[src/rtl/interrupt_control_pkg.sv]
// Shared cpu6502 definitions: interrupt FSM encodings, vector low bytes and
// processor-status bit positions (also used by the status register).
package interrupt_control_pkg;

  typedef enum logic [2:0] {
    S_RESET = 3'd0,
    S_IDLE  = 3'd1,
    S_NMI   = 3'd2,
    S_IRQ   = 3'd3,
    S_BRK   = 3'd4
  } state_e;

  localparam logic [7:0] VEC_NMI   = 8'hFA;
  localparam logic [7:0] VEC_RESET = 8'hFC;
  localparam logic [7:0] VEC_IRQ   = 8'hFE;

  localparam int P_C = 0;
  localparam int P_Z = 1;
  localparam int P_I = 2;
  localparam int P_D = 3;
  localparam int P_B = 4;
  localparam int P_V = 6;
  localparam int P_N = 7;

  function automatic logic is_seq(input state_e s);
    return (s == S_NMI) || (s == S_IRQ) || (s == S_BRK);
  endfunction

endpackage

[src/rtl/interrupt_control_if.sv]
// Signal bundle between the interrupt sequencer and the rest of the cpu6502 core.
interface interrupt_control_if;

  logic       i_nmi_n;
  logic       i_irq_n;
  logic       i_p_i;
  logic       i_sync;
  logic       i_brk;
  logic       i_vector_fetch;
  logic       i_vector_done;
  logic       o_force_brk;
  logic       o_int_active;
  logic [7:0] o_vector_lo;
  logic       o_b;
  logic       o_set_i;
  logic       o_suppress_write;

  modport slave (
    input  i_nmi_n, i_irq_n, i_p_i, i_sync, i_brk, i_vector_fetch, i_vector_done,
    output o_force_brk, o_int_active, o_vector_lo, o_b, o_set_i, o_suppress_write
  );

  modport master (
    output i_nmi_n, i_irq_n, i_p_i, i_sync, i_brk, i_vector_fetch, i_vector_done,
    input  o_force_brk, o_int_active, o_vector_lo, o_b, o_set_i, o_suppress_write
  );

endinterface

[src/rtl/interrupt_control_nmi_edge_detect.sv]
// NMI pin synchroniser and falling-edge latch; a new edge beats a clear
// arriving in the same cycle so no NMI is ever lost.
module interrupt_control_nmi_edge_detect #(
  parameter int SYNC_STAGES = 1
) (
  input  logic i_clk,
  input  logic i_reset,
  input  logic i_nmi_n,
  input  logic i_clr,
  output logic o_latch
);

  logic nmi_cur;
  logic prev_q;
  logic latch_q;
  logic latch_d;
  logic edge_det;

  generate
    if (SYNC_STAGES == 0) begin : g_direct
      assign nmi_cur = i_nmi_n;
    end else begin : g_sync
      logic [SYNC_STAGES-1:0] sync_q;
      always_ff @(posedge i_clk) begin
        if (i_reset) begin
          sync_q <= '1;
        end else begin
          sync_q[0] <= i_nmi_n;
          for (int k = 1; k < SYNC_STAGES; k++) sync_q[k] <= sync_q[k-1];
        end
      end
      assign nmi_cur = sync_q[SYNC_STAGES-1];
    end
  endgenerate

  assign edge_det = prev_q & ~nmi_cur;
  assign latch_d  = edge_det | (latch_q & ~i_clr);

  always_ff @(posedge i_clk) begin
    if (i_reset) begin
      prev_q  <= 1'b1;
      latch_q <= 1'b0;
    end else begin
      prev_q  <= nmi_cur;
      latch_q <= latch_d;
    end
  end

  assign o_latch = latch_q;

endmodule

[src/rtl/interrupt_control.sv]
// cpu6502 interrupt sequencer: arbitrates reset/NMI/IRQ/BRK entry and drives
// the forced-BRK, vector select, B value and I-set strobe for the entry sequence.
module interrupt_control
  import interrupt_control_pkg::*;
#(
  parameter int SYNC_STAGES = 1
) (
  input logic                 i_clk,
  input logic                 i_reset,
  interrupt_control_if.slave  bus
);

  state_e state_q, state_d;
  logic   fetched_q, fetched_d;
  logic   hijack_q, hijack_d;
  logic   nmi_latch;
  logic   irq_cur;
  logic   irq_pend;
  logic   in_seq;
  logic   idle_eval;
  logic   take_nmi;
  logic   take_irq;
  logic   nmi_clr;
  logic   nmi_seen;

  generate
    if (SYNC_STAGES == 0) begin : g_irq_direct
      assign irq_cur = bus.i_irq_n;
    end else begin : g_irq_sync
      logic [SYNC_STAGES-1:0] irq_sync_q;
      always_ff @(posedge i_clk) begin
        if (i_reset) begin
          irq_sync_q <= '1;
        end else begin
          irq_sync_q[0] <= bus.i_irq_n;
          for (int k = 1; k < SYNC_STAGES; k++) irq_sync_q[k] <= irq_sync_q[k-1];
        end
      end
      assign irq_cur = irq_sync_q[SYNC_STAGES-1];
    end
  endgenerate

  interrupt_control_nmi_edge_detect #(.SYNC_STAGES(SYNC_STAGES)) u_nmi (
    .i_clk   (i_clk),
    .i_reset (i_reset),
    .i_nmi_n (bus.i_nmi_n),
    .i_clr   (nmi_clr),
    .o_latch (nmi_latch)
  );

  assign irq_pend  = ~irq_cur & ~bus.i_p_i;
  assign in_seq    = is_seq(state_q);
  // A sequence ending this cycle hands the same i_sync to the idle arbiter.
  assign idle_eval = (state_q == S_IDLE) | (in_seq & bus.i_vector_done);
  assign take_nmi  = idle_eval & bus.i_sync & nmi_latch;
  assign take_irq  = idle_eval & bus.i_sync & irq_pend;
  assign nmi_clr   = in_seq & bus.i_vector_fetch;
  // NMI arriving before the vector is read redirects an IRQ/BRK sequence.
  assign nmi_seen  = nmi_latch & ~fetched_q & ((state_q == S_IRQ) | (state_q == S_BRK));

  always_comb begin
    state_d   = state_q;
    fetched_d = fetched_q;
    hijack_d  = hijack_q | nmi_seen;
    if (in_seq && bus.i_vector_fetch) fetched_d = 1'b1;
    if (idle_eval) begin
      state_d   = S_IDLE;
      fetched_d = 1'b0;
      hijack_d  = 1'b0;
      if (take_nmi)                                 state_d = S_NMI;
      else if (take_irq)                            state_d = S_IRQ;
      else if (state_q == S_IDLE && bus.i_brk)      state_d = S_BRK;
    end else if (state_q == S_RESET && bus.i_vector_done) begin
      state_d   = S_IDLE;
      fetched_d = 1'b0;
      hijack_d  = 1'b0;
    end
  end

  always_ff @(posedge i_clk) begin
    if (i_reset) begin
      state_q   <= S_RESET;
      fetched_q <= 1'b0;
      hijack_q  <= 1'b0;
    end else begin
      state_q   <= state_d;
      fetched_q <= fetched_d;
      hijack_q  <= hijack_d;
    end
  end

  always_comb begin
    bus.o_force_brk      = take_nmi | take_irq;
    bus.o_int_active     = 1'b0;
    bus.o_vector_lo      = VEC_IRQ;
    bus.o_b              = 1'b1;
    bus.o_set_i          = 1'b0;
    bus.o_suppress_write = 1'b0;
    case (state_q)
      S_RESET: begin
        bus.o_force_brk      = 1'b1;
        bus.o_int_active     = 1'b1;
        bus.o_vector_lo      = VEC_RESET;
        bus.o_b              = 1'b0;
        bus.o_set_i          = bus.i_vector_fetch & ~i_reset;
        bus.o_suppress_write = 1'b1;
      end
      S_NMI: begin
        bus.o_force_brk  = 1'b1;
        bus.o_int_active = 1'b1;
        bus.o_vector_lo  = VEC_NMI;
        bus.o_b          = 1'b0;
        bus.o_set_i      = bus.i_vector_fetch;
      end
      S_IRQ: begin
        bus.o_force_brk  = 1'b1;
        bus.o_int_active = 1'b1;
        bus.o_vector_lo  = (hijack_q | nmi_seen) ? VEC_NMI : VEC_IRQ;
        bus.o_b          = 1'b0;
        bus.o_set_i      = bus.i_vector_fetch;
      end
      S_BRK: begin
        bus.o_int_active = 1'b1;
        bus.o_vector_lo  = (hijack_q | nmi_seen) ? VEC_NMI : VEC_IRQ;
        bus.o_b          = 1'b1;
        bus.o_set_i      = bus.i_vector_fetch;
      end
      default: ;
    endcase
  end

endmodule
[src/flat_wrapper.sv]
// flat-port wrapper written by rule: the top's interface ports become plain ports
module interrupt_control_flat import interrupt_control_pkg::*;
#(
  parameter int SYNC_STAGES = 1
)
  (i_clk, i_reset, bus_i_nmi_n, bus_i_irq_n, bus_i_p_i, bus_i_sync, bus_i_brk, bus_i_vector_fetch, bus_i_vector_done, bus_o_force_brk, bus_o_int_active, bus_o_vector_lo, bus_o_b, bus_o_set_i, bus_o_suppress_write);
  interrupt_control_if bus_i ();
  input logic i_clk;
  input logic i_reset;
  input wire logic [$bits(bus_i.i_nmi_n)-1:0] bus_i_nmi_n;
  input wire logic [$bits(bus_i.i_irq_n)-1:0] bus_i_irq_n;
  input wire logic [$bits(bus_i.i_p_i)-1:0] bus_i_p_i;
  input wire logic [$bits(bus_i.i_sync)-1:0] bus_i_sync;
  input wire logic [$bits(bus_i.i_brk)-1:0] bus_i_brk;
  input wire logic [$bits(bus_i.i_vector_fetch)-1:0] bus_i_vector_fetch;
  input wire logic [$bits(bus_i.i_vector_done)-1:0] bus_i_vector_done;
  output wire logic [$bits(bus_i.o_force_brk)-1:0] bus_o_force_brk;
  output wire logic [$bits(bus_i.o_int_active)-1:0] bus_o_int_active;
  output wire logic [$bits(bus_i.o_vector_lo)-1:0] bus_o_vector_lo;
  output wire logic [$bits(bus_i.o_b)-1:0] bus_o_b;
  output wire logic [$bits(bus_i.o_set_i)-1:0] bus_o_set_i;
  output wire logic [$bits(bus_i.o_suppress_write)-1:0] bus_o_suppress_write;
  assign bus_i.i_nmi_n = bus_i_nmi_n;
  assign bus_i.i_irq_n = bus_i_irq_n;
  assign bus_i.i_p_i = bus_i_p_i;
  assign bus_i.i_sync = bus_i_sync;
  assign bus_i.i_brk = bus_i_brk;
  assign bus_i.i_vector_fetch = bus_i_vector_fetch;
  assign bus_i.i_vector_done = bus_i_vector_done;
  assign bus_o_force_brk = bus_i.o_force_brk;
  assign bus_o_int_active = bus_i.o_int_active;
  assign bus_o_vector_lo = bus_i.o_vector_lo;
  assign bus_o_b = bus_i.o_b;
  assign bus_o_set_i = bus_i.o_set_i;
  assign bus_o_suppress_write = bus_i.o_suppress_write;
  interrupt_control #(.SYNC_STAGES(SYNC_STAGES)) u_core (.i_clk(i_clk), .i_reset(i_reset), .bus(bus_i));
endmodule
[config.mk]
export PLATFORM = asap7
export DESIGN_NAME = interrupt_control_flat
export DESIGN_NICKNAME = d
export VERILOG_FILES = /design/src/rtl/interrupt_control_pkg.sv /design/src/rtl/interrupt_control_if.sv /design/src/rtl/interrupt_control_nmi_edge_detect.sv /design/src/rtl/interrupt_control.sv /design/src/flat_wrapper.sv
export SDC_FILE = /design/constraint.sdc
export NUM_CORES = 1
export LEC_CHECK = 0
export BUFFER_PORTS_ARGS = -buffer_cell BUFx2_ASAP7_75t_R
export CAP_MARGIN = 20
export CELL_PAD_IN_SITES_DETAIL_PLACEMENT = 1
export CELL_PAD_IN_SITES_GLOBAL_PLACEMENT = 1
export CORE_UTILIZATION = 40
export CORNER = WC
export CTS_CLUSTER_SIZE = 14
export DETAILED_ROUTE_END_ITERATION = 16
export HOLD_SLACK_MARGIN = 12.0
export MAX_ROUTING_LAYER = M5
export PLACE_DENSITY = 0.86
export SETUP_SLACK_MARGIN = 15.0
export SLEW_MARGIN = 15
export SYNTH_ARGS = -nofsm -noshare
export SYNTH_HDL_FRONTEND = slang
export SYNTH_SLANG_ARGS = --single-unit
[constraint.sdc]
# times in ps, capacitances in fF
create_clock -name i_clk -period 596 [get_ports i_clk]
set_input_delay 29.8 -clock i_clk [delete_from_list [all_inputs] [get_ports i_clk]]
set_output_delay 29.8 -clock i_clk [all_outputs]
set_load 10 [all_outputs]
==> Word level (Yosys, flattened, before mapping) <==
Cells that the tools add are included.
{ "word_totals": {"register_bits": 9, "latch_bits": 0, "ramBits": 0, "mem_bits_ro": 0, "inputBits": 9, "output_inout_bits": 13, "word_cells": 57, "mem_count": 0} }
{ "op_classes": {"n_addsub": 0, "multipliers": 0, "n_div": 0, "magnitude_cmp": 0, "eq_ne": 4, "shifts": 0, "muxes": 12, "n_bitwise": 22, "reduce_logical": 12} }
{ "ops": {"columns": ["cell", "count"], "rows": [
  ["$pmux W8 S3", 1],
  ["$mux W3", 6],
  ["$and A1 B1 Y1", 11],
  ["$reduce_or A3 Y1", 3],
  ["$eq A3 B2 Y1 const B", 2],
  ["$not A1 Y1", 6],
  ["$or A1 B1 Y1", 5],
  ["$mux W1", 4],
  ["$reduce_or A4 Y1", 1],
  ["$eq A3 B1 Y1 const B", 1],
  ["$eq A3 B3 Y1 const B", 1],
  ["$logic_and A1 B1 Y1", 3],
  ["$logic_not A3 Y1", 1],
  ["$logic_or A1 B1 Y1", 2],
  ["$pmux W1 S2", 1],
  ["$reduce_bool A2 Y1", 1],
  ["$reduce_or A2 Y1", 1]
]} }

==> Longest topological paths before layout <==
Gate-level depths: netlist (run 1).
{ "depth": {"word_depth": 10, "mapped_depth": 7, "mapped_depth_nobuf": 5} }

==> Cells and area by module <==
A second synthesis (run 1) with hierarchy kept.
{ "unflattened": {"cells_unflattened": 87, "area_unflattened_um2": 10.046} }
{ "by_module_without_submodules": {"columns": ["module", "instances", "cells_per_inst", "area_each_um2", "seq_area_each_um2"], "rows": [
  ["interrupt_control", 1, 78, 8.573, 1.750],
  ["interrupt_control_nmi_edge_detect", 1, 9, 1.473, 0.875]
]} }

==> Worst setup path after synthesis (run 1) <==
OpenSTA, ideal clock, no wires.
{ "synth_timing": {"path_kind": "reg2out", "startpoint": "reg u_core.state_q[0]", "endpoint": "out bus_o_vector_lo[2]", "arrival_ps": 351.8, "setup_slack_ps": 214.4, "stages_incl_launch_ff": 6, "path_buffers": 0, "path_cell_list": "DFFHQNx1 -> INVx2 -> OR3x2 -> AO21x1 -> OA211x2 -> AO21x2"} }
{ "synth_between": {"elab_chain_cells": 6, "word_cells_on_any_way": 10, "classes_between": "eq/ne: 3; mux: 2; bitwise: 3; reduce/logical: 2"} }
{ "synth_rtl": {"columns": ["element", "line", "source"], "rows": [
  ["start, declared", "interrupt_control.sv:13", "state_e state_q, state_d;"],
  ["start signal, assigned", "interrupt_control.sv:86", "state_q <= state_d;"],
  ["$eq A3 B2 Y1 or $eq A3 B3 Y1 (tied branches)", "interrupt_control.sv:59, interrupt_control.sv:99", null],
  ["$or A1 B1 Y1", "interrupt_control.sv:59", "assign nmi_seen = nmi_latch & ~fetched_q & ((state_q == S_IRQ) | (state_q == S_BRK));"],
  ["$and A1 B1 Y1", "interrupt_control.sv:59", null],
  ["$or A1 B1 Y1", "interrupt_control.sv:118, interrupt_control.sv:124", null],
  ["$mux W3", "interrupt_control.sv:118, interrupt_control.sv:124", null],
  ["$pmux W8 S3 *", "interrupt_control.sv:99", "case (state_q)"],
  ["end, declared", "flat_wrapper.sv:19", "output wire logic [$bits(bus_i.o_vector_lo)-1:0] bus_o_vector_lo;"]
]} }
Mark *: on every way between the ends. The rest lies on a longest branch, timed or not.

==> Worst setup path after layout (run 1) <==
{ "layout_timing": {"startpoint": "reg u_core.state_q[2]", "endpoint": "out bus_o_vector_lo[2]"} }
Same word-level chain as after synthesis.

==> results.json, run 1 <==
{
  "r2r_cells": 5,
  "hpwl_um": 142,
  "n_fill_cell": 164,
  "synthCells": 77,
  "r2r_start": "u_core.state_q[2]",
  "area_growth_pct": 18.9,
  "clk_latency_ps": 58,
  "cts_buffers": 3,
  "critical-path-slowest-cell": "DFFHQNx1",
  "yosysSeqAreaShare": 0.301,
  "power_density_nw_per_um2": 4380,
  "grt-ovfl-total": 0,
  "die_w_um": 6.67,
  "crit_type": "reg2out",
  "multi_input_area_um2": 4.37,
  "layout_worst_path_cycle_share": 0.887,
  "wl_per_cell_um": 1.38,
  "cp_slowest_stage_delay_ps": 140,
  "ir_drop_mv": 1.51,
  "leakage_nw": 120,
  "h-tree-depth": 1,
  "grt_pass1_wl_um": 286,
  "status": "completed",
  "place_congestion": 0.489,
  "first_pass_iters": 2,
  "critPathMaxFanout": 12,
  "rows": 17,
  "synth_area_leaders": "DFFHQNx1 (30%), BUFx2 (6.7%), AND3x1 (6.0%)",
  "critPathLaunchType": "register",
  "ant_nets": 0,
  "place_inst": 119,
  "path_clk_slew_ps": 30,
  "arrival_ps": 499,
  "clk_path_buf_depth": 2,
  "layout-drive-gt1-share": 0.418,
  "drt_iter0_markers": 13,
  "core_um2": 21.3,
  "cp.required_ps": 566,
  "grt_pass1_vias": 685,
  "synth_area_per_cell_um2": 0.113,
  "clock-sinks": 9,
  "die_area_um2": 44.5,
  "ff_latch_area_um2": 2.62,
  "min_path_type": "in2reg",
  "grt_max_degree": 13,
  "synth_top_area_share": 0.301,
  "drt-m2-wl_um": 63,
  "cp-startpoint": "u_core.state_q[2]",
  "path_cells": "INVx1 -> OR3x1 -> AO21x1 -> OA211x2 -> AO21x2 -> BUFx2",
  "hold_viol_final": 0,
  "wl_m3_um": 82,
  "yosysTopAreaCell": "DFFHQNx1",
  "cap_violations": 0,
  "worst_pin_slew_ps": 165,
  "mostFrequentLayoutCells": "BUFx2 (21), INVx1 (9), DFFHQNx1 (9)",
  "vias": 679,
  "final_common_cell": "BUFx2",
  "fin_cells": 125,
  "rr_endpoint": "u_core.state_q[1]",
  "postCtsSetupRepairBufs": 0,
  "drc": 0,
  "finalSetupViolCount": 0,
  "initial_core_util": 0.410,
  "routed_wl_um": 172,
  "viasPerCell": 5.43,
  "io_pins": 22,
  "worstSetupEndpoint": "bus_o_vector_lo[2]",
  "fin_setup_tns_ps": 0,
  "timing.fmax_mhz": 1890,
  "root_buffer": "BUFx2",
  "dr_wl_m4_um": 16,
  "n_antenna_cell": 0,
  "cts_hold_buf": 2,
  "die_y_um": 6.67,
  "rsz0062_at_grt": "false",
  "fin_skew_ps": 5.30,
  "numPortBuffers": 15,
  "relSlewSlack": 0.483,
  "cp-end-kind": "output port",
  "ctsResizeCount": 0,
  "r2r_slack_ps": 205,
  "cts_tree": "done",
  "syn-cell-area_um2": 8.73,
  "synth-seq-cells": 9,
  "yosysUniqueCellTypes": 27,
  "grtUsageTotal": 0.0684,
  "drv_slew": 0,
  "num-nets-final": 101,
  "fin_crit_ps": 528,
  "ys_warn_count": 1
}
[report_power, final]
part | switching [W] | total (W) | internal [W]
sequential | 0.00000121 | 0.0000163 | 0.0000150
combinational | 0.0000130 | 0.0000189 | 0.00000590
clock | 0.00000500 | 0.0000103 | 0.00000527
total | 0.0000192 | 0.0000455 | 0.0000262
[sequential cells by signal, summed over array words and instances, names as in the netlist]
| signal | cells |
|---|---|
| u_core.state_q | 3 |
| u_core.fetched_q | 1 |
| u_core.g_irq_sync.irq_sync_q | 1 |
| u_core.hijack_q | 1 |
| u_core.u_nmi.g_sync.sync_q | 1 |
| u_core.u_nmi.o_latch | 1 |
| u_core.u_nmi.prev_q | 1 |
[logic make-up after synthesis]
kind of cell | synth area share
simple gates | 0.249
buf+inv | 0.189
compound gates | 0.252
flops | 0.301
other cells | 0.0100
[cell type report]
class / count / area share
Inverter: 11 / 0.0576
Tap cell: 34 / 0.0955
Clock buffer: 4 / 0.0281
Sequential cell: 9 / 0.253
Tie cell: 6 / 0.0253
Multi-Input combinational cell: 44 / 0.421
Timing Repair Buffer: 17 / 0.119
[critical path, delay by kind of cell, from the launching register on]
| kind | cells | cell delay (ps) |
|---|---|---|
| DFF | 1 | 140 |
| AOI/OAI and AO/OA | 3 | 131 |
| buffers and inverters | 2 | 112 |
| and+or+nand+nor | 1 | 54 |
[synth_stat cells]
master and number:
DFFHQNx1 9, INVx1 9, BUFx2 8, AND3x1 6, AO21x1 6, NAND2x1 6, AND2x2 4, AOI21x1 3
OA211x2 3, OAI21x1 3, OR2x2 3, OR3x1 2, AO21x2 1, AO221x2 1, AO32x1 1, BUFx12f 1
BUFx3 1, BUFx4f 1, INVx2 1, INVx8 1, OA21x2 1, OAI22x1 1, OR3x2 1, OR4x1 1
OR5x2 1, TIEHIx1 1, TIELOx1 1
[per-layer routing]
layer	part of all wire	vias up	track usage
M1	-	270	-
M2	0.37	355	0.102
M3	0.48	42	0.105
M4	0.093	12	0.0224
M5	0.052	0	0.0289
M6	0	0	-
M7	0	-	-
[through the flow]
step	hold slack (ps)	util	total power [W]	area, µm²	setup WS (ps)
4_1_cts	17.4	0.487	0.0000457	10.4	69.6
6_report	16.3	0.487	0.0000455	10.4	67.6
5_1_grt	16.9	0.487	0.0000468	10.4	54.0
3_5_place_dp	71.3	0.466	0.0000356	9.94	139
3_3_place_gp	71.0	0.466	0.0000354	9.94	143
2_1_floorplan	44.6	-	0.0000333	8.91	214
[worst min path at each step]
stage                                   endpoint   startpoint  cells past startpoint
floorplan                      u_core.state_q[2]      i_reset                      2
global placement    u_core.g_irq_sync.irq_sync_q  bus_i_irq_n                      2
detailed placement    u_core.u_nmi.g_sync.sync_q  bus_i_nmi_n                      2
CTS                            u_core.state_q[2]      i_reset                      3
global route        u_core.g_irq_sync.irq_sync_q      i_reset                      2
finish                         u_core.state_q[2]      i_reset                      3
(Power assumes the default switching activity.)
==> run 2: changes to the inputs <==
--- a/config.mk
+++ b/config.mk
@@ -11,6 +11,7 @@
 export CELL_PAD_IN_SITES_GLOBAL_PLACEMENT = 1
 export CORE_UTILIZATION = 40
 export CORNER = WC
+export CTS_BUF_LIST = BUFx4_ASAP7_75t_R
 export CTS_CLUSTER_SIZE = 14
 export DETAILED_ROUTE_END_ITERATION = 16
 export HOLD_SLACK_MARGIN = 12.0
==> run 2 against run 1 <==
  * Core utilization up 1.6 points
  * Flip-flop and latch count unchanged
  * Clock power up 40%
  * Clock-buffer cell count unchanged
  * Critical path depth unchanged
  * Fmax down 1.3%
  * Sequential power about the same
  * Global-route usage up 0.33 points
  * Sequential share of layout area down 0.79 points
  * Via count up 4.3%
  * Routed wire length up 3.5%
  * Final cell count up 2.4%
  * Largest power group unchanged
==> results.json, run 2 (same netlist as run 1, synthesis figures left out) <==
{
  "grt_pass1_wl_um": 295,
  "critPathMaxFanout": 12,
  "clock-sinks": 9,
  "cp-end-kind": "output port",
  "post-place-ws_ps": 139,
  "routed_wl_um": 178,
  "status": "completed",
  "vias": 708,
  "comb_power_share": 0.386,
  "num-nets-final": 104,
  "switching_share": 0.387,
  "fin_skew_ps": 2.77,
  "core_um2": 21.3,
  "first_pass_iters": 2,
  "cp.required_ps": 566,
  "initial_core_util": 0.410,
  "cts_tree": "done",
  "viasPerCell": 5.53,
  "timing.fmax_mhz": 1870,
  "postCtsSetupRepairBufs": 0,
  "finalSetupViolCount": 0,
  "numPortBuffers": 15,
  "power_density_nw_per_um2": 4660,
  "drv_slew": 0,
  "clk_path_buf_depth": 2,
  "regMostFlops": "u_core.state_q",
  "leakage_nw": 126,
  "crit_type": "reg2out",
  "place_inst": 119,
  "drt_iter0_markers": 7,
  "wl_m3_um": 84,
  "ctsResizeCount": 0,
  "place_congestion": 0.489,
  "die_w_um": 6.67,
  "ff_latch_area_um2": 2.62,
  "switchingPower_w": 0.0000193,
  "rsz0062_at_grt": "false",
  "fin_cells": 128,
  "cts_buffers": 3,
  "wl_per_cell_um": 1.39,
  "grtUsageTotal": 0.0717,
  "cts_hold_buf": 5,
  "p_int_w": 0.0000305,
  "ir_drop_mv": 1.66,
  "layout_worst_path_cycle_share": 0.898,
  "grt_max_degree": 13,
  "n_fill_cell": 166,
  "grt-ovfl-total": 0,
  "multi_input_area_um2": 4.37,
  "mostFrequentLayoutCells": "BUFx2 (20), INVx1 (9), DFFHQNx1 (9)",
  "min_path_type": "in2reg",
  "n_antenna_cell": 0,
  "die_y_um": 6.67,
  "rows": 17,
  "clockPowerShare": 0.288,
  "worst_pin_slew_ps": 166,
  "h-tree-depth": 1,
  "largest_register_ffs": 3,
  "setup_ws_ps": 60.6,
  "die_area_um2": 44.5,
  "area_growth_pct": 22.7,
  "path_clk_slew_ps": 22,
  "critPathLaunchType": "register",
  "fin_crit_ps": 535,
  "arrival_ps": 506,
  "pwr-share-seq": 0.326,
  "hpwl_um": 142,
  "cap_violations": 0,
  "drc": 0,
  "grt_pass1_vias": 702,
  "fin_total_pwr_w": 0.0000500,
  "clk_latency_ps": 67,
  "drt-m2-wl_um": 64,
  "ant_nets": 0,
  "fin_setup_tns_ps": 0,
  "hold_viol_final": 0,
  "relSlewSlack": 0.480,
  "io_pins": 22,
  "root_buffer": "BUFx4",
  "final_common_cell": "BUFx2",
  "layout-drive-gt1-share": 0.436,
  "dr_wl_m4_um": 17
}
==> run 2: final timing paths <==
kind	from	end	slack [ps]	cells after the start
worst max register to register	u_core.state_q[2]	u_core.state_q[1]	208	5
worst min-delay path	bus_i_brk	u_core.state_q[2]	19	4
worst min register to register	u_core.u_nmi.g_sync.sync_q	u_core.u_nmi.prev_q	75	1
worst max-delay path	u_core.state_q[2]	bus_o_vector_lo[2]	61	6
==> run 2: cell type report <==
cell class / instances / area share
Tap cell: 34 / 0.0925
Inverter: 11 / 0.0558
Clock buffer: 4 / 0.0381
Multi-Input combinational cell: 44 / 0.408
Timing Repair Buffer: 20 / 0.136
Tie cell: 6 / 0.0245
Sequential cell: 9 / 0.245
==> run 2: power by group through the flow <==
stage	sequential [W]	clock [W]	combinational (W)
floorplan	0.0000162	0	0.0000172
global placement	0.0000167	0	0.0000187
detailed placement	0.0000167	0	0.0000188
CTS	0.0000163	0.0000145	0.0000193
global route	0.0000164	0.0000150	0.0000199
finish	0.0000163	0.0000144	0.0000193
==> run 2: metal layers <==
layer	part of all wire	vias up	GRT usage
M1	-	276	-
M2	0.36	367	0.102
M3	0.47	49	0.112
M4	0.096	16	0.0224
M5	0.062	0	0.0348
M6	0	0	-
M7	0	-	-
==> run 2: through the flow <==
stage / cell area, µm² / util / hold slack, ps
6_report: 10.7 / 0.503 / 18.7
5_1_grt: 10.7 / 0.503 / 23.6
4_1_cts: 10.7 / 0.503 / 19.1
3_5_place_dp: 9.94 / 0.466 / 71.3
3_3_place_gp: 9.94 / 0.466 / 71.0
2_1_floorplan: 8.91 / - / 44.6
==> run 2: worst max-delay path, stage by stage (launching register included) <==
cell	delay [ps]
DFFHQNx1	138
INVx1	58
OR3x1	54
AO21x1	38
OA211x2	55
AO21x2	39
BUFx2	54
==> run 3: changes to the inputs <==
--- a/config.mk
+++ b/config.mk
@@ -5,7 +5,6 @@
 export SDC_FILE = /design/constraint.sdc
 export NUM_CORES = 1
 export LEC_CHECK = 0
-export BUFFER_PORTS_ARGS = -buffer_cell BUFx2_ASAP7_75t_R
 export CAP_MARGIN = 20
 export CELL_PAD_IN_SITES_DETAIL_PLACEMENT = 1
 export CELL_PAD_IN_SITES_GLOBAL_PLACEMENT = 1
@@ -14,9 +13,10 @@
 export CTS_BUF_LIST = BUFx4_ASAP7_75t_R
 export CTS_CLUSTER_SIZE = 14
 export DETAILED_ROUTE_END_ITERATION = 16
+export DONT_BUFFER_PORTS = 1
 export HOLD_SLACK_MARGIN = 12.0
 export MAX_ROUTING_LAYER = M5
-export PLACE_DENSITY = 0.86
+export PLACE_DENSITY = 0.73
 export SETUP_SLACK_MARGIN = 15.0
 export SLEW_MARGIN = 15
 export SYNTH_ARGS = -nofsm -noshare
==> run 3 against run 2 <==
  * Cell area shrank 6.1%
  * Critical endpoint is now bus_o_force_brk
  * Sequential share of layout area grew 1.6 points
  * Worst hold slack lost 4.2 ps
  * Flip-flop and latch count is the same
  * Via count shrank 7.9%
  * Critical path depth shrank 1
  * Critical path type unchanged
  * Core utilization shrank 3.1 points
  * Largest cell class unchanged
  * Routed wire length shrank 1.1%
  * First-iteration DRC count shrank 14%
  * Clock skew shrank 1.0 ps
==> results.json, run 3 (same netlist as run 1, synthesis figures left out) <==
{
  "core_um2": 21.3,
  "min-delay-start": "bus_i_vector_done",
  "h-tree-depth": 1,
  "cp.required_ps": 566,
  "hold_depth": 3,
  "drv_slew": 0,
  "post-place-ws_ps": 167,
  "worst_pin_slew_ps": 167,
  "numPortBuffers": 0,
  "wl_per_cell_um": 1.48,
  "ctsResizeCount": 0,
  "hold_viol_final": 0,
  "hpwl_um": 132,
  "switching_share": 0.391,
  "grtUsageTotal": 0.0686,
  "die_y_um": 6.67,
  "min_path_type": "in2reg",
  "finalInstanceArea_um2": 10.1,
  "ir_drop_mv": 1.37,
  "clockPowerShare": 0.300,
  "critPathMaxFanout": 12,
  "rsz0062_at_grt": "false",
  "clock-sinks": 9,
  "viasPerCell": 5.48,
  "io_pins": 22,
  "grt_pass1_vias": 689,
  "r2r_start": "u_core.state_q[2]",
  "power_density_nw_per_um2": 4780,
  "cts_tree": "done",
  "relSlewSlack": 0.477,
  "root_buffer": "BUFx4",
  "mostFrequentLayoutCells": "BUFx2 (11), INVx1 (9), DFFHQNx1 (9)",
  "dpl_cell_area_um2": 8.92,
  "place_congestion": 0.488,
  "drt_iter0_markers": 6,
  "leakage_nw": 118,
  "die_area_um2": 44.5,
  "switchingPower_w": 0.0000188,
  "cp-end-kind": "output port",
  "cts_buffers": 3,
  "r2r_slack_ps": 207,
  "vias": 652,
  "p_int_w": 0.0000291,
  "r2r_cells": 6,
  "finalSetupViolCount": 0,
  "critPathLaunchType": "register",
  "arrival_ps": 477,
  "grt_pass1_wl_um": 287,
  "regMostFlops": "u_core.state_q",
  "rows": 17,
  "grt-ovfl-total": 0,
  "initial_core_util": 0.410,
  "fin_crit_ps": 507,
  "ant_nets": 0,
  "ff_latch_area_um2": 2.62,
  "status": "completed",
  "routed_wl_um": 176,
  "fin_skew_ps": 1.77,
  "multi_input_area_um2": 4.37,
  "first_pass_iters": 2,
  "num-nets-final": 95,
  "timing.fmax_mhz": 1970,
  "layout-drive-gt1-share": 0.376,
  "layout_worst_path_cycle_share": 0.850,
  "fin_util": 0.472,
  "largest_register_ffs": 3,
  "crit_type": "reg2out",
  "setup_ws_ps": 89.4,
  "clk_latency_ps": 67,
  "rr_endpoint": "u_core.state_q[2]",
  "area_growth_pct": 15.2,
  "comb_power_share": 0.360,
  "hold_end": "u_core.state_q[1]",
  "n_fill_cell": 158,
  "final_common_cell": "BUFx2",
  "drc": 0,
  "clk_path_buf_depth": 2,
  "die_w_um": 6.67,
  "pwr-share-seq": 0.340,
  "fin_setup_tns_ps": 0,
  "n_antenna_cell": 0,
  "cap_violations": 0,
  "grt_max_degree": 13,
  "path_clk_slew_ps": 22,
  "fin_total_pwr_w": 0.0000481
}
==> run 3: worst max-delay path by stage <==
stage	startpoint	end
after floorplan	u_core.state_q[0]	bus_o_vector_lo[2]
after global placement	u_core.state_q[2]	bus_o_force_brk
after detailed placement	u_core.state_q[2]	bus_o_force_brk
after CTS	u_core.state_q[2]	bus_o_force_brk
after global routing	u_core.state_q[2]	bus_o_force_brk
final	u_core.state_q[2]	bus_o_force_brk
==> run 3: layer usage <==
metal | global-route usage | part of all wire | vias up | wire [µm]
M7 | - | 0 | - | 0
M6 | - | 0 | 0 | 0
M5 | 0.0269 | 0.074 | 0 | 13
M1 | - | - | 258 | -
M3 | 0.107 | 0.50 | 45 | 88
M4 | 0.0340 | 0.10 | 16 | 18
M2 | 0.0911 | 0.31 | 333 | 55
==> run 3: per-stage QoR <==
step,instances,hold WS [ps]
after global placement,105,46.3
after global routing,119,17.0
final,119,14.5
after detailed placement,105,46.4
after CTS,119,15.0
after floorplan,81,44.6
==> run 3: critical path, stage by stage (launching register included) <==
cell and delay (ps):
DFFHQNx1 137, INVx1 56, AND2x2 46, OA211x2 51
OA21x2 35, AO21x1 83
==> run 3: area by class of cell <==
class / instances / area share
Sequential cell: 9 / 0.261
Multi-Input combinational cell: 44 / 0.435
Inverter: 11 / 0.0594
Tie cell: 6 / 0.0261
Tap cell: 34 / 0.0986
Clock buffer: 4 / 0.0406
Timing Repair Buffer: 11 / 0.0797
==> run 3: power by group through the flow <==
stage	sequential, W	combinational [W]	clock (W)
detailed placement	0.0000167	0.0000164	0
floorplan	0.0000162	0.0000172	0
finish	0.0000163	0.0000173	0.0000144
global placement	0.0000167	0.0000164	0
CTS	0.0000163	0.0000174	0.0000145
global route	0.0000164	0.0000179	0.0000149
==> run 3: repair_timing <==
item	4_1_cts	5_1_grt
setup buffers	0	0
hold buffers	10	0
endpoints found under the hold margin	8	0
